[src/rtl/i2s_tx.sv]
// i2s_tx: I2S / left-justified stereo transmitter.
// Ports:
//   clk_i2s, reset              master clock, async active-high reset
//   s_left, s_right             stereo sample pair (two's complement)
//   s_valid, s_ready            sample pair handshake
//   underrun                    pulse when a frame starts with no pair buffered
//   tx_mclk, tx_sclk            master clock copy, bit clock
//   tx_lrclk, tx_data           word clock (0 = left), serial data MSB-first
module i2s_tx #(
   parameter int MCLK_SCLK_RATIO = 4,
   parameter int SLOT_WIDTH      = 32,
   parameter int DATA_WIDTH      = 24,
   parameter bit LEFT_JUSTIFIED  = 1'b0
) (
   input  logic                  clk_i2s,
   input  logic                  reset,
   input  logic [DATA_WIDTH-1:0] s_left,
   input  logic [DATA_WIDTH-1:0] s_right,
   input  logic                  s_valid,
   output logic                  s_ready,
   output logic                  underrun,
   output logic                  tx_mclk,
   output logic                  tx_sclk,
   output logic                  tx_lrclk,
   output logic                  tx_data
);

   localparam int HALF  = MCLK_SCLK_RATIO / 2;
   localparam int DVW   = (HALF > 1) ? $clog2(HALF) : 1;
   localparam int FRAME = 2 * SLOT_WIDTH;
   localparam int PW    = $clog2(FRAME);

   localparam logic [DVW-1:0] DIV_TC   = DVW'(HALF - 1);
   localparam logic [PW-1:0]  POS_LAST = PW'(FRAME - 1);
   localparam logic [PW-1:0]  SLOT_W   = PW'(SLOT_WIDTH);

   localparam logic [DATA_WIDTH-1:0] MSB_MASK =
      {1'b1, {(DATA_WIDTH-1){1'b0}}};

   logic [DVW-1:0]        r_div;
   logic                  r_sclk;
   logic [PW-1:0]         r_pos;
   logic                  r_data;
   logic                  r_lrclk;
   logic                  r_underrun;
   logic                  r_full;
   logic [DATA_WIDTH-1:0] r_hold_l;
   logic [DATA_WIDTH-1:0] r_hold_r;
   logic [DATA_WIDTH-1:0] r_frame_l;
   logic [DATA_WIDTH-1:0] r_frame_r;

   logic                  w_tc;
   logic                  w_fall;
   logic                  w_load;
   logic                  w_accept;
   logic [PW-1:0]         w_pos_nxt;
   logic [PW-1:0]         w_pos_nxt1;
   logic                  w_slot_nxt;
   logic [PW-1:0]         w_k_nxt;
   logic [DATA_WIDTH-1:0] w_src_l;
   logic [DATA_WIDTH-1:0] w_src_r;
   logic [DATA_WIDTH-1:0] w_src;
   logic                  w_data_nxt;
   logic                  w_lrclk_nxt;

   assign w_tc     = (r_div == DIV_TC);
   assign w_fall   = w_tc & r_sclk;
   assign w_load   = w_fall & (r_pos == POS_LAST);
   assign w_accept = s_valid & ~r_full;

   always_comb begin
      w_pos_nxt   = '0;
      w_pos_nxt1  = '0;
      w_slot_nxt  = 1'b0;
      w_k_nxt     = '0;
      w_src_l     = r_frame_l;
      w_src_r     = r_frame_r;
      w_src       = '0;
      w_data_nxt  = 1'b0;
      w_lrclk_nxt = 1'b0;

      w_pos_nxt  = (r_pos == POS_LAST) ? '0 : r_pos + 1'b1;
      w_pos_nxt1 = (w_pos_nxt == POS_LAST) ? '0 : w_pos_nxt + 1'b1;
      w_slot_nxt = (w_pos_nxt >= SLOT_W);
      w_k_nxt    = w_slot_nxt ? w_pos_nxt - SLOT_W : w_pos_nxt;

      // On the load edge the outgoing bit comes from the frame being
      // loaded, not from the registers still holding the old frame.
      if (w_load) begin
         w_src_l = r_full ? r_hold_l : '0;
         w_src_r = r_full ? r_hold_r : '0;
      end
      w_src = w_slot_nxt ? w_src_r : w_src_l;

      // Mask walks right from the MSB; k >= DATA_WIDTH shifts it out,
      // which yields the zero padding at the end of each slot.
      w_data_nxt = |(w_src & (MSB_MASK >> w_k_nxt));

      // I2S: LRCLK switches one bit ahead of the slot's first data bit.
      w_lrclk_nxt = LEFT_JUSTIFIED ? w_slot_nxt : (w_pos_nxt1 >= SLOT_W);
   end

   always_ff @(posedge clk_i2s or posedge reset) begin
      if (reset) begin
         r_div  <= '0;
         r_sclk <= 1'b0;
      end else if (w_tc) begin
         r_div  <= '0;
         r_sclk <= ~r_sclk;
      end else begin
         r_div <= r_div + 1'b1;
      end
   end

   always_ff @(posedge clk_i2s or posedge reset) begin
      if (reset) begin
         r_pos      <= POS_LAST;
         r_data     <= 1'b0;
         r_lrclk    <= LEFT_JUSTIFIED;
         r_underrun <= 1'b0;
      end else begin
         r_underrun <= w_load & ~r_full;
         if (w_fall) begin
            r_pos   <= w_pos_nxt;
            r_data  <= w_data_nxt;
            r_lrclk <= w_lrclk_nxt;
         end
      end
   end

   always_ff @(posedge clk_i2s or posedge reset) begin
      if (reset) begin
         r_full    <= 1'b0;
         r_hold_l  <= '0;
         r_hold_r  <= '0;
         r_frame_l <= '0;
         r_frame_r <= '0;
      end else begin
         if (w_load) begin
            r_frame_l <= w_src_l;
            r_frame_r <= w_src_r;
         end
         if (w_accept) begin
            r_hold_l <= s_left;
            r_hold_r <= s_right;
         end
         // A pair accepted on an underrun load edge stays buffered.
         if (w_load && r_full) begin
            r_full <= 1'b0;
         end else if (w_accept) begin
            r_full <= 1'b1;
         end
      end
   end

   assign s_ready  = ~r_full;
   assign underrun = r_underrun;
   assign tx_mclk  = clk_i2s;
   assign tx_sclk  = r_sclk;
   assign tx_lrclk = r_lrclk;
   assign tx_data  = r_data;

endmodule

[config.mk]
export PLATFORM = ihp-sg13g2
export DESIGN_NAME = i2s_tx
export DESIGN_NICKNAME = d
export VERILOG_FILES = /design/src/rtl/i2s_tx.sv
export SDC_FILE = /design/constraint.sdc
export NUM_CORES = 1
export LEC_CHECK = 0
export ABC_AREA = 1
export BUFFER_PORTS_ARGS = -buffer_cell sg13g2_buf_2
export CORE_ASPECT_RATIO = 1.4
export CORE_MARGIN = 22
export CORE_UTILIZATION = 40
export DETAILED_ROUTE_END_ITERATION = 10
export PLACE_DENSITY_LB_ADDON = 0.25
export SLEW_MARGIN = 20
export SYNTH_ARGS = -nofsm -noshare
export SYNTH_HDL_FRONTEND = slang
export SYNTH_SLANG_ARGS = --single-unit
[constraint.sdc]
create_clock -name clk_i2s -period 2.4 [get_ports clk_i2s]
set_input_delay 0 -clock clk_i2s [delete_from_list [all_inputs] [get_ports clk_i2s]]
set_output_delay 0 -clock clk_i2s [all_outputs]
set_load 0.1 [all_outputs]
==> tab_implementation.tex, run 1 <==
\begin{tabular}{lr}
\hline
Metric & Value \\
\hline
\multicolumn{2}{l}{\textbf{Logic synthesis}} \\
\quad Number of synthesized register bits & 108 \\
\quad Avg Synthesized Cell Area & 17.8 µm² \\
\quad Simple-gate portion of the synthesized area & 22.0\% \\
\quad Post-Syn Instances & 495 \\
\quad Synth unique cells & 28 \\
\quad Share of the yosys chip area belonging to registers & 59.9\% \\
\quad Dominant combinational cell family by area after synthesis & simple AND/OR/NAND/NOR gates \\
\quad Primary FF master, synth & sg13g2\_dfrbpq\_1 \\
\quad Post-synthesis cell area & 8830 µm² \\
\quad Post-synthesis compound-gate area fraction & 3.94\% \\
\quad Parity-gate share of the synthesized area counting xor and xnor cells & 0.986\% \\
\quad Number of nets produced by synthesis & 546 \\
\quad Multiplexer fraction of the synthesized cell area & 7.81\% \\
\quad Number of warning messages in the yosys log & 1 \\
\multicolumn{2}{l}{\textbf{Detailed routing}} \\
\quad Count of TritonRoute iterations in the first routing pass & 4 \\
\quad Count of vias placed by the detailed router & 3,668 \\
\quad Detailed router's first-iteration violation count & 186 \\
\quad DRC violation count after routing & 0 \\
\quad Total routed wirelength & 16,000 µm \\
\quad Per-cell routed wire length & 24.9 µm \\
\quad ANT nets after route & 0 \\
\quad Detail-routed via count per cell & 5.70 \\
\multicolumn{2}{l}{\textbf{Placement}} \\
\quad Routability Congestion & 0.509 \\
\quad Number of port buffers & 56 \\
\quad Placed wire-length estimate after detailed placement & 12,500 µm \\
\quad Cell Area, Placed & 9380 µm² \\
\multicolumn{2}{l}{\textbf{Timing}} \\
\quad Hold violation total from the final report & 0 \\
\quad Fraction of the cycle the final worst path needs & 81.2\% \\
\quad Unrepaired setup endpoints after global routing & false \\
\quad Number of max-fanout violations in the final report & 1 \\
\quad Minimum clock period & 1950 ps \\
\quad Fmax & 513 MHz \\
\quad Fin Hold WS & 153 ps \\
\quad Number of failing setup endpoints in the final timing report & 0 \\
\quad Actual slew at the worst max-slew pin & 318 ps \\
\quad Slew headroom & 87.3\% \\
\quad Layout Skew & 5.20 ps \\
\quad Final count of pins violating max slew & 0 \\
\quad Post-Route Setup TNS & 0 ps \\
\multicolumn{2}{l}{\textbf{Floorplan}} \\
\quad Tapcell Cnt & 0 \\
\quad Starting utilization of the core area & 40.5\% \\
\quad DIE AREA & 37,300 µm² \\
\quad Std cell rows & 46 \\
\quad Die width & 170 µm \\
\quad Count of pins on the block boundary & 57 \\
\quad Standard cell core area & 21,800 µm² \\
\quad Die Y-Extent & 220 µm \\
\multicolumn{2}{l}{\textbf{Critical path}} \\
\quad Crit Path Class & flip-flop to flip-flop \\
\quad Kind of launch point of the worst setup path & flip-flop \\
\quad Critical path endpoint category & flip-flop \\
\quad Data required time at the worst endpoint & 2580 ps \\
\quad Critical-path cell list & nor2\_2 -> nand4\_1 -> nor3\_2 -> buf\_1 -> buf\_1 -> nand3\_1 -> nand2\_1 -> nand2\_1 -> nand2\_1 -> nor2\_1 -> nand2\_1 -> nand3\_1 -> nand2\_1 -> nand2\_2 -> a21oi\_2 \\
\quad Dominant delay contributor by cell family on the critical path & simple AND/OR/NAND/NOR gates \\
\quad CP peak stage delay & 240 ps \\
\quad Master of the slowest instance on the critical path & sg13g2\_dfrbpq\_1 \\
\quad Largest fanout of any net on the critical path & 8 \\
\quad Worst endpoint data arrival time & 2130 ps \\
\quad Buffers \& Inverters on Critical Path & 2 \\
\quad Most frequent CP cell & sg13g2\_nand2\_1 \\
\multicolumn{2}{l}{\textbf{Clock tree}} \\
\quad Cts-stage hold buffer count & 51 \\
\quad Number of instances resized during post-cts repair & 0 \\
\quad Root buffer cell & sg13g2\_buf\_8 \\
\quad Number of setup buffers added after CTS & 0 \\
\quad Clock Tree Buf Depth & 2 \\
\quad Clock buffers created by TritonCTS & 17 \\
\quad \# H-tree levels & 4 \\
\quad Clock tree from TritonCTS & done \\
\quad Clock transition at the register clock pins on the worst setup and hold paths after CTS & 30 ps \\
\quad Clock latency on the worst-skew pair & 300 ps \\
\multicolumn{2}{l}{\textbf{Status}} \\
\quad Status & finished with violations \\
\quad Violated checks & fanout limit \\
\multicolumn{2}{l}{\textbf{Global routing}} \\
\quad Number of antenna violations at the first check in global routing & 0 \\
\quad Wire length of the first global-routing pass & 26,000 µm \\
\quad Aggregate global routing overflow & 0 \\
\quad All-layer global routing usage & 6.20\% \\
\quad Vias in the first global route & 3,975 \\
\quad Pin count of the biggest net entering global routing & 17 \\
\multicolumn{2}{l}{\textbf{Final layout}} \\
\quad Leading cell types in the layout, fill and taps excluded & 159 x sg13g2\_nand2\_1, 108 x sg13g2\_dfrbpq\_1, 56 x sg13g2\_buf\_2, 51 x sg13g2\_dlygate4sd3\_1, 46 x sg13g2\_buf\_1 \\
\quad End-of-flow core utilization & 50.4\% \\
\quad Total area of multi-input combinational cells & 3070 µm² \\
\quad ANT cells & 0 \\
\quad Register cell area after layout & 5290 µm² \\
\quad Fraction of final layout cells with drive strength greater than 1 & 12.9\% \\
\quad Area added between synthesis and finish & 24.5\% \\
\quad Final design instance area without fill & 11,000 µm² \\
\quad Final \#Nets & 692 \\
\quad Most common library cell in the layout ignoring fill and taps & sg13g2\_nand2\_1 \\
\quad Filler cell count in the final layout & 1,233 \\
\multicolumn{2}{l}{\textbf{Pwr}} \\
\quad Pint & 3.99 mW \\
\quad Fraction of power spent switching nets & 16.4\% \\
\quad Net Switching & 0.782 mW \\
\quad Clock network fraction of design power & 33.2\% \\
\quad Lkg Pwr & 749 nW \\
\quad Peak supply drop & 9380 µV \\
\quad Power share of the sequential group & 60.0\% \\
\quad Power density over the cells & 434 nW/µm² \\
\quad Logic gate share of total power & 6.7\% \\
\multicolumn{2}{l}{\textbf{Job}} \\
\quad Max-capacitance violation count & 0 \\
\multicolumn{2}{l}{\textbf{Min path}} \\
\quad Class of the tightest hold or removal check & input pin to flip-flop \\
\hline
\end{tabular}
==> worst reg2reg max path, stage delays in order, from the launching register on <==
cell,delay [ps]
sg13g2_dfrbpq_1,240
sg13g2_nor2_2,110
sg13g2_nand4_1,230
sg13g2_nor3_2,230
sg13g2_buf_1,210
sg13g2_buf_1,190
sg13g2_nand3_1,100
sg13g2_nand2_1,70
sg13g2_nand2_1,60
sg13g2_nand2_1,50
sg13g2_nor2_1,50
sg13g2_nand2_1,40
sg13g2_nand3_1,80
sg13g2_nand2_1,50
sg13g2_nand2_2,50
sg13g2_a21oi_2,60
==> registers in the layout, summed over array words and instances, names as in the netlist <==
name       cells
r_hold_l      24
tx_lrclk       1
r_full         1
r_div          1
tx_sclk        1
r_frame_l     24
tx_data        1
underrun       1
r_hold_r      24
r_frame_r     24
r_pos          6
==> area by class of cell <==
| type | count | area share [%] |
|---|---|---|
| multi-input cells | 329 | 27.9 |
| clock buffers | 19 | 6.97 |
| clock inverters | 3 | 0.149 |
| flip-flops and latches | 108 | 48.1 |
| inverters | 33 | 1.75 |
| repair buffers | 151 | 15.1 |
==> worst paths after layout <==
| kind | from | to | slack (ps) | cells past startpoint |
|---|---|---|---|---|
| hold reg to reg | r_div$_DFF_PP0_ | r_div$_DFF_PP0_ | 280 | 1 |
| setup / recovery | r_pos[0]$_DFFE_PP1P_ | tx_data$_DFFE_PP0P_ | 450 | 15 |
| min in group asynchronous | reset | r_hold_r[1]$_DFFE_PP0P_ | 350 | 3 |
| hold / removal | s_valid | r_hold_r[19]$_DFFE_PP0P_ | 150 | 4 |
| max in group asynchronous | reset | r_frame_l[1]$_DFFE_PP0P_ | 1260 | 6 |
| setup reg to reg | r_pos[0]$_DFFE_PP1P_ | tx_data$_DFFE_PP0P_ | 450 | 15 |
==> synthesized netlist by cell type, types with 2 or more instances <==
cell type        count  area [µm²]
sg13g2_a21oi_1      17         154
sg13g2_a22oi_1       2        21.7
sg13g2_and2_1        6        54.4
sg13g2_buf_1        11        79.8
sg13g2_buf_2         4        36.3
sg13g2_buf_4         8         116
sg13g2_buf_8         2        47.2
sg13g2_dfrbpq_1    108        5290
sg13g2_inv_1        30         163
sg13g2_inv_4         2        21.8
sg13g2_mux2_1       38         689
sg13g2_nand2_1     159        1150
sg13g2_nand2_2       2        21.8
sg13g2_nand3_1      40         363
sg13g2_nor2_1       25         181
sg13g2_nor2b_1       2        18.1
sg13g2_nor2b_2       2        25.4
sg13g2_nor3_1        8        72.6
sg13g2_o21ai_1      16         145
sg13g2_xnor2_1       5        72.6
==> routing by layer <==
metal	share of wire (%)	GRT usage, %	wire length, µm	vias to the layer above
Metal4	1.8	0.242	290	2
Metal3	43	9.42	6870	49
Metal1	-	-	-	1980
Metal5	0.031	0	5	-
Metal2	55	15.9	8820	1637
==> power groups by stage <==
stage / Sequential [mW] / Clock (mW) / Combinational, mW
floorplan: 2.85 / 0.0650 / 0.194
global placement: 2.89 / 0.0689 / 0.255
detailed placement: 2.89 / 0.0689 / 0.261
CTS: 2.87 / 1.61 / 0.326
global route: 2.89 / 1.67 / 0.359
finish: 2.86 / 1.59 / 0.322
==> through the flow <==
step                worst slack [ps]  std cells  power, mW
finish                           452        643       4.77
global route                     247        643       4.92
floorplan                        337        495       3.11
CTS                              464        643       4.81
detailed placement               486        571       3.22
global placement                 530        571       3.21
==> cell families after synthesis <==
group / Yosys count
flip-flops: 108
AO/OA/AOI/OAI: 37
XOR/XNOR: 6
buffers and inverters: 58
multiplexers: 38
AND/OR/NAND/NOR: 248
Note: power is estimated with default switching activity, not from simulation.
==> inputs of run 2 (changes only) <==
clock period = 2 ns   (was 2.4 ns; I/O delays follow)
==> run 2 against run 1 <==
Net effect:
- routed wire length grew 2.2%
- the flow still finishes with violations (fanout limit)
- cell area is 0.84% higher
- combinational power rose by 17%
- clock skew increased by 26 ps
- critical path depth decreased by 3
- die area is the same
==> tab_implementation.tex, run 2 (synthesis results as in run 1) <==
\begin{tabular}{lr}
\hline
Metric & Value \\
\hline
\multicolumn{2}{l}{\textbf{Pwr}} \\
\quad Clock network fraction of design power & 33.2\% (about the same) \\
\quad Net Switching & 0.929 mW (+19\%) \\
\quad Peak supply drop & 11,500 µV (+23\%) \\
\quad Power share of the sequential group & 60.2\% (+0.2 points) \\
\quad Pint & 4.78 mW (+20\%) \\
\quad Lkg Pwr & 743 nW (-0.75\%) \\
\quad Logic gate share of total power & 6.6\% (about the same) \\
\quad Fraction of power spent switching nets & 16.3\% (-0.13 points) \\
\quad Power density over the cells & 515 nW/µm² (+19\%) \\
\multicolumn{2}{l}{\textbf{Timing}} \\
\quad Minimum clock period & 1750 ps (-194 ps) \\
\quad Final critical-path setup slack & 246 ps (-206 ps) \\
\quad Layout Skew & 31.3 ps (+26.1 ps) \\
\quad Actual slew at the worst max-slew pin & 315 ps (-3.10 ps) \\
\quad Final count of pins violating max slew & 0 (unchanged) \\
\quad Number of max-fanout violations in the final report & 1 (unchanged) \\
\quad Number of failing setup endpoints in the final timing report & 0 (unchanged) \\
\quad Fin Hold WS & 116 ps (-37.0 ps) \\
\quad Slew headroom & 87.4\% (+0.12 points) \\
\quad Post-Route Setup TNS & 0 ps (unchanged) \\
\quad Fmax & 570 MHz (+11\%) \\
\quad Hold violation total from the final report & 0 (unchanged) \\
\quad Fraction of the cycle the final worst path needs & 87.7\% (+6.6 points) \\
\multicolumn{2}{l}{\textbf{Floorplan}} \\
\quad Count of pins on the block boundary & 57 (unchanged) \\
\quad DIE AREA & 37,300 µm² (unchanged) \\
\quad Die Y-Extent & 220 µm (unchanged) \\
\quad Std cell rows & 46 (unchanged) \\
\quad Standard cell core area & 21,800 µm² (unchanged) \\
\quad Die width & 170 µm (unchanged) \\
\quad Tapcell Cnt & 0 (unchanged) \\
\quad Starting utilization of the core area & 40.5\% (unchanged) \\
\multicolumn{2}{l}{\textbf{Detailed routing}} \\
\quad Total routed wirelength & 16,300 µm (+2.2\%) \\
\quad Detailed router's first-iteration violation count & 134 (-28\%) \\
\quad ANT nets after route & 0 (unchanged) \\
\quad Detail-routed via count per cell & 5.66 (-0.82\%) \\
\quad Per-cell routed wire length & 25.1 µm (+0.94\%) \\
\quad Count of TritonRoute iterations in the first routing pass & 4 (unchanged) \\
\quad DRC violation count after routing & 0 (unchanged) \\
\quad Count of vias placed by the detailed router & 3,683 (+0.41\%) \\
\multicolumn{2}{l}{\textbf{Placement}} \\
\quad Cell Area, Placed & 9440 µm² (+0.60\%) \\
\quad Post-Place Cells & 578 (+1.2\%) \\
\quad Worst setup slack before clock tree synthesis & 166 ps (-320 ps) \\
\quad Routability Congestion & 0.498 (-2.2\%) \\
\quad Placed wire-length estimate after detailed placement & 12,600 µm (+0.94\%) \\
\quad Number of port buffers & 56 (unchanged) \\
\multicolumn{2}{l}{\textbf{Global routing}} \\
\quad All-layer global routing usage & 6.22\% (+0.029 points) \\
\quad Number of antenna violations at the first check in global routing & 0 (unchanged) \\
\quad Vias in the first global route & 3,934 (-1.0\%) \\
\quad Wire length of the first global-routing pass & 25,900 µm (-0.33\%) \\
\quad Aggregate global routing overflow & 0 (unchanged) \\
\quad Pin count of the biggest net entering global routing & 17 (unchanged) \\
\multicolumn{2}{l}{\textbf{Critical path}} \\
\quad Worst endpoint data arrival time & 1920 ps (-210 ps) \\
\quad Worst R2R Path Depth & 12 (-3) \\
\quad Startpoint of the most critical register-to-register path & r\_pos[1]\$\_DFFE\_PP1P\_ \\
\quad Largest fanout of any net on the critical path & 7 (-1) \\
\quad Destination of the critical timing path & tx\_data\$\_DFFE\_PP0P\_ \\
\quad End of the worst register-to-register path & tx\_data\$\_DFFE\_PP0P\_ \\
\quad Register-to-Register Setup Slack & 250 ps (-210 ps) \\
\quad Launch point of the critical path & r\_pos[1]\$\_DFFE\_PP1P\_ \\
\quad Data required time at the worst endpoint & 2160 ps (-420 ps) \\
\quad Master of the slowest instance on the critical path & sg13g2\_dfrbpq\_1 \\
\quad Kind of launch point of the worst setup path & flip-flop \\
\quad CP peak stage delay & 220 ps (-20 ps) \\
\quad Critical path endpoint category & flip-flop \\
\quad Critical-path cell list & nor2\_2 -> nand4\_1 -> nor3\_2 -> buf\_8 -> nand2\_2 -> buf\_2 -> inv\_1 -> a22oi\_1 -> o21ai\_1 -> a21oi\_1 -> nor2b\_2 -> a21oi\_2 \\
\quad Crit Path Class & flip-flop to flip-flop \\
\multicolumn{2}{l}{\textbf{Clock tree}} \\
\quad \# H-tree levels & 4 (unchanged) \\
\quad Clock latency on the worst-skew pair & 310 ps (about the same) \\
\quad Clock tree from TritonCTS & done \\
\quad Root buffer cell & sg13g2\_buf\_8 \\
\quad Clock buffers created by TritonCTS & 17 (unchanged) \\
\quad Clock Tree Buf Depth & 2 (unchanged) \\
\quad Clock transition at the register clock pins on the worst setup and hold paths after CTS & 30 ps (about the same) \\
\multicolumn{2}{l}{\textbf{Final layout}} \\
\quad Area added between synthesis and finish & 25.5\% \\
\quad Leading cell types in the layout, fill and taps excluded & 159 x sg13g2\_nand2\_1, 107 x sg13g2\_dfrbpq\_1, 65 x sg13g2\_buf\_2, 50 x sg13g2\_dlygate4sd3\_1, 44 x sg13g2\_buf\_1 \\
\quad Final \#Nets & 700 (+1.2\%) \\
\quad ANT cells & 0 (unchanged) \\
\quad Final non-filler cell total & 651 (+1.2\%) \\
\quad Fraction of final layout cells with drive strength greater than 1 & 14.7\% (+1.8 points) \\
\quad Final design instance area without fill & 11,100 µm² (+0.84\%) \\
\quad Most common library cell in the layout ignoring fill and taps & sg13g2\_nand2\_1 \\
\multicolumn{2}{l}{\textbf{Job}} \\
\quad Max-capacitance violation count & 0 (unchanged) \\
\multicolumn{2}{l}{\textbf{Status}} \\
\quad Status & finished with violations \\
\quad Violated checks & fanout limit \\
\multicolumn{2}{l}{\textbf{Min path}} \\
\quad Class of the tightest hold or removal check & input pin to flip-flop \\
\hline
\end{tabular}
## run 2: how the worst min path moves through the flow
stage,endpoint,slack (ps),depth (start not counted),from
floorplan,r_hold_l[13]$_DFFE_PP0P_,110,2,s_left[13]
global placement,r_hold_r[2]$_DFFE_PP0P_,180,3,s_right[2]
detailed placement,r_hold_r[3]$_DFFE_PP0P_,180,3,s_right[3]
CTS,r_hold_l[19]$_DFFE_PP0P_,90,4,s_valid
global route,r_hold_r[19]$_DFFE_PP0P_,110,5,s_valid
finish,r_hold_l[19]$_DFFE_PP0P_,120,4,s_valid
## run 2: worst max-delay path: cells and delay by family (launching register included)
kind | cells | cell delay, ps
simple gates | 5 | 580
compound gates | 4 | 470
buf+inv | 3 | 330
flops | 1 | 220
## run 2: final cells by class
| cell class | count | area [µm²] |
|---|---|---|
| flip-flops and latches | 108 | 5290 |
| clock buffers | 19 | 766 |
| inverters | 33 | 194 |
| clock inverters | 3 | 16.3 |
| repair buffers | 159 | 1750 |
| multi-input cells | 329 | 3070 |
| fillers | 1249 | 10700 |
## run 2: repair_timing
action	4_1_cts	5_1_grt
setup buffers	0	2
setup endpoints to repair	0	1
gates resized for setup	0	9
hold buffers	50	0
hold endpoints to repair	49	0
## run 2: metal layers
metal / global-route usage, % / up-vias / wire [µm]
Metal5: 0 / - / 0
Metal4: 0.290 / 0 / 471
Metal3: 9.54 / 53 / 6930
Metal2: 15.8 / 1642 / 8940
Metal1: - / 1988 / -
## run 2: through the flow
stage          power (mW)  utilization (%)
2_1_floorplan        3.72                -
3_3_place_gp         3.86             43.3
3_5_place_dp         3.86             43.3
4_1_cts              5.76             50.6
5_1_grt              5.91             50.9
6_report             5.71             50.9
## run 2: power groups by stage
stage / clock network [mW] / registers (mW) / logic [mW]
2_1_floorplan: 0.0780 / 3.41 / 0.233
3_3_place_gp: 0.0827 / 3.47 / 0.309
3_5_place_dp: 0.0827 / 3.47 / 0.314
4_1_cts: 1.94 / 3.44 / 0.383
5_1_grt: 2.02 / 3.47 / 0.421
6_report: 1.90 / 3.44 / 0.378
==> inputs of run 3 (changes only) <==
PLACE_DENSITY_LB_ADDON = unset   (was 0.25)
==> run 3 against run 2 <==
Net effect:
- the flow still finishes with violations (fanout limit)
- cell area decreased by 0.51%
- fmax decreased by 3.7%
- hold slack got worse by 54 ps
==> tab_implementation.tex, run 3 (synthesis results as in run 1) <==
\begin{tabular}{lr}
\hline
Metric & Value \\
\hline
\multicolumn{2}{l}{\textbf{Final layout}} \\
\quad Final non-filler cell total & 649 (-0.31\%) \\
\quad Leading cell types in the layout, fill and taps excluded & 159 x sg13g2\_nand2\_1, 108 x sg13g2\_dfrbpq\_1, 57 x sg13g2\_buf\_2, 52 x sg13g2\_buf\_1, 49 x sg13g2\_dlygate4sd3\_1 \\
\quad Most common library cell in the layout ignoring fill and taps & sg13g2\_nand2\_1 \\
\quad Final \#Nets & 698 (-0.29\%) \\
\quad ANT cells & 0 (unchanged) \\
\quad Area added between synthesis and finish & 24.9\% \\
\quad Fraction of final layout cells with drive strength greater than 1 & 13.3\% (-1.5 points) \\
\quad Filler cell count in the final layout & 1,251 (+0.16\%) \\
\multicolumn{2}{l}{\textbf{Detailed routing}} \\
\quad Count of TritonRoute iterations in the first routing pass & 4 (unchanged) \\
\quad Detailed-routed wire length on Metal4 & 401 µm (-15\%) \\
\quad DRC violation count after routing & 0 (unchanged) \\
\quad ANT nets after route & 0 (unchanged) \\
\quad Detailed router's first-iteration violation count & 139 (+3.7\%) \\
\quad Wire length on Metal2 & 9110 µm (+1.9\%) \\
\quad Detail-routed via count per cell & 5.65 (about the same) \\
\quad Metal3 Routed Length & 6500 µm (-6.2\%) \\
\quad Total routed wirelength & 16,000 µm (-2.0\%) \\
\quad Count of vias placed by the detailed router & 3,669 (-0.38\%) \\
\quad Per-cell routed wire length & 24.7 µm (-1.7\%) \\
\multicolumn{2}{l}{\textbf{Clock tree}} \\
\quad Clock tree from TritonCTS & done \\
\quad Clock latency on the worst-skew pair & 310 ps (about the same) \\
\quad Number of instances resized during post-cts repair & 0 (unchanged) \\
\quad Clock buffers created by TritonCTS & 17 (unchanged) \\
\quad Root buffer cell & sg13g2\_buf\_8 \\
\quad \# H-tree levels & 4 (unchanged) \\
\quad Number of setup buffers added after CTS & 0 (unchanged) \\
\quad Clock Tree Buf Depth & 2 (unchanged) \\
\quad Cts-stage hold buffer count & 49 (-2.0\%) \\
\quad Clock transition at the register clock pins on the worst setup and hold paths after CTS & 30 ps (about the same) \\
\multicolumn{2}{l}{\textbf{Min path}} \\
\quad Hold path endpoint & r\_hold\_r[3]\$\_DFFE\_PP0P\_ \\
\quad Worst Hold Depth & 3 (-1) \\
\quad Class of the tightest hold or removal check & input pin to flip-flop \\
\quad Min-delay src & s\_valid \\
\multicolumn{2}{l}{\textbf{Critical path}} \\
\quad Startpoint of the most critical register-to-register path & r\_pos[0]\$\_DFFE\_PP1P\_ \\
\quad Worst endpoint data arrival time & 2010 ps (+90 ps) \\
\quad Data required time at the worst endpoint & 2190 ps (+30 ps) \\
\quad Critical path endpoint category & flip-flop \\
\quad End of the worst register-to-register path & tx\_data\$\_DFFE\_PP0P\_ \\
\quad CP peak stage delay & 240 ps (+20 ps) \\
\quad Largest fanout of any net on the critical path & 8 (+1) \\
\quad Crit Path Class & flip-flop to flip-flop \\
\quad Worst R2R Path Depth & 15 (+3) \\
\quad Master of the slowest instance on the critical path & sg13g2\_dfrbpq\_1 \\
\quad Kind of launch point of the worst setup path & flip-flop \\
\quad Register-to-Register Setup Slack & 180 ps (-70 ps) \\
\quad Most frequent CP cell & sg13g2\_nand2\_1 \\
\quad Critical-path cell list & nor2\_2 -> nand4\_1 -> nor3\_2 -> buf\_1 -> buf\_1 -> nand3\_1 -> nand2\_1 -> nand2\_1 -> nand2\_1 -> nor2\_1 -> nand2\_1 -> nand3\_1 -> nand2\_1 -> nand2\_2 -> a21oi\_2 \\
\multicolumn{2}{l}{\textbf{Timing}} \\
\quad Number of failing setup endpoints in the final timing report & 0 (unchanged) \\
\quad Final count of pins violating max slew & 0 (unchanged) \\
\quad Unrepaired setup endpoints after global routing & false \\
\quad Fmax & 549 MHz (-3.7\%) \\
\quad Minimum clock period & 1820 ps (+67.2 ps) \\
\quad Actual slew at the worst max-slew pin & 309 ps (-5.91 ps) \\
\quad Fraction of the cycle the final worst path needs & 91.1\% (+3.4 points) \\
\quad Slew headroom & 87.7\% (+0.24 points) \\
\quad Post-Route Setup TNS & 0 ps (unchanged) \\
\quad Final critical-path setup slack & 179 ps (-67.2 ps) \\
\quad Hold violation total from the final report & 0 (unchanged) \\
\quad Number of max-fanout violations in the final report & 1 (unchanged) \\
\quad Layout Skew & 16.6 ps (-14.6 ps) \\
\multicolumn{2}{l}{\textbf{Floorplan}} \\
\quad Standard cell core area & 21,800 µm² (unchanged) \\
\quad DIE AREA & 37,300 µm² (unchanged) \\
\quad Die width & 170 µm (unchanged) \\
\quad Starting utilization of the core area & 40.5\% (unchanged) \\
\quad Tapcell Cnt & 0 (unchanged) \\
\quad Std cell rows & 46 (unchanged) \\
\quad Count of pins on the block boundary & 57 (unchanged) \\
\quad Die Y-Extent & 220 µm (unchanged) \\
\multicolumn{2}{l}{\textbf{Placement}} \\
\quad Placed wire-length estimate after detailed placement & 12,400 µm (-1.7\%) \\
\quad Worst setup slack before clock tree synthesis & 198 ps (+32.2 ps) \\
\quad Number of port buffers & 56 (unchanged) \\
\quad Routability Congestion & 0.500 (+0.36\%) \\
\quad Post-Place Cells & 579 (+0.17\%) \\
\multicolumn{2}{l}{\textbf{Status}} \\
\quad Status & finished with violations \\
\quad Violated checks & fanout limit \\
\multicolumn{2}{l}{\textbf{Global routing}} \\
\quad Pin count of the biggest net entering global routing & 17 (unchanged) \\
\quad Wire length of the first global-routing pass & 25,700 µm (-0.72\%) \\
\quad Aggregate global routing overflow & 0 (unchanged) \\
\quad All-layer global routing usage & 6.14\% (-0.087 points) \\
\quad Number of antenna violations at the first check in global routing & 0 (unchanged) \\
\quad Vias in the first global route & 3,961 (+0.69\%) \\
\multicolumn{2}{l}{\textbf{Pwr}} \\
\quad Peak supply drop & 10,400 µV (-10\%) \\
\quad Lkg Pwr & 747 nW (+0.49\%) \\
\quad Power density over the cells & 517 nW/µm² (+0.40\%) \\
\multicolumn{2}{l}{\textbf{Job}} \\
\quad Max-capacitance violation count & 0 (unchanged) \\
\hline
\end{tabular}
[run 3: cell count changes in the layout (fill, tap and decap cells not counted), sizes merged]
| cell | before | now |
|---|---|---|
| buf | 128 | 127 |
| dlygate4sd3 | 50 | 49 |
[run 3: report_power, final]
group          internal [mW]  switching, mW  total, mW
sequential              3.32          0.124       3.44
clock                   1.22          0.674       1.89
combinational          0.237          0.135      0.371
total                   4.77          0.933       5.71
[run 3: final cells by class]
| cell class | count | area (µm²) | area share (%) |
|---|---|---|---|
| clock buffers | 19 | 766 | 6.94 |
| clock inverters | 3 | 16.3 | 0.148 |
| inverters | 33 | 194 | 1.76 |
| multi-input cells | 329 | 3070 | 27.8 |
| flip-flops and latches | 108 | 5290 | 48.0 |
| repair buffers | 157 | 1690 | 15.4 |
[run 3: through the flow]
step | utilization [%] | power, mW | hold slack, ps | cell area (µm²)
after CTS | 50.6 | 5.76 | 56.0 | 11000
after detailed placement | 43.4 | 3.87 | 178 | 9450
after global routing | 50.6 | 5.90 | 82.0 | 11000
after global placement | 43.4 | 3.86 | 177 | 9450
after floorplan | - | 3.72 | 114 | 8830
final | 50.6 | 5.71 | 61.9 | 11000
[run 3: worst max path at each step]
stage / start / to / slack (ps) / depth (start not counted)
finish: r_pos[0]$_DFFE_PP1P_ / tx_data$_DFFE_PP0P_ / 180 / 15
global route: r_pos[0]$_DFFE_PP1P_ / tx_data$_DFFE_PP0P_ / 30 / 15
CTS: r_pos[0]$_DFFE_PP1P_ / tx_data$_DFFE_PP0P_ / 190 / 15
detailed placement: r_pos[0]$_DFFE_PP1P_ / tx_data$_DFFE_PP0P_ / 200 / 15
global placement: r_pos[0]$_DFFE_PP1P_ / tx_data$_DFFE_PP0P_ / 280 / 15
floorplan: tx_sclk$_DFFE_PP0P_ / tx_data$_DFFE_PP0P_ / 290 / 12
[run 3: layer usage]
layer | part of all wire [%] | up-vias | track usage (%)
Metal1 | - | 1990 | -
Metal2 | 57 | 1627 | 16.5
Metal3 | 41 | 52 | 8.94
Metal4 | 2.5 | 0 | 0
Metal5 | 0 | - | 0
[run 3: critical path: cells and delay by family (launching register included)]
| kind | cells | cell delay [ps] |
|---|---|---|
| AND/OR/NAND/NOR | 12 | 990 |
| buffers and inverters | 2 | 410 |
| flip-flops | 1 | 240 |
| AO/OA/AOI/OAI | 1 | 60 |
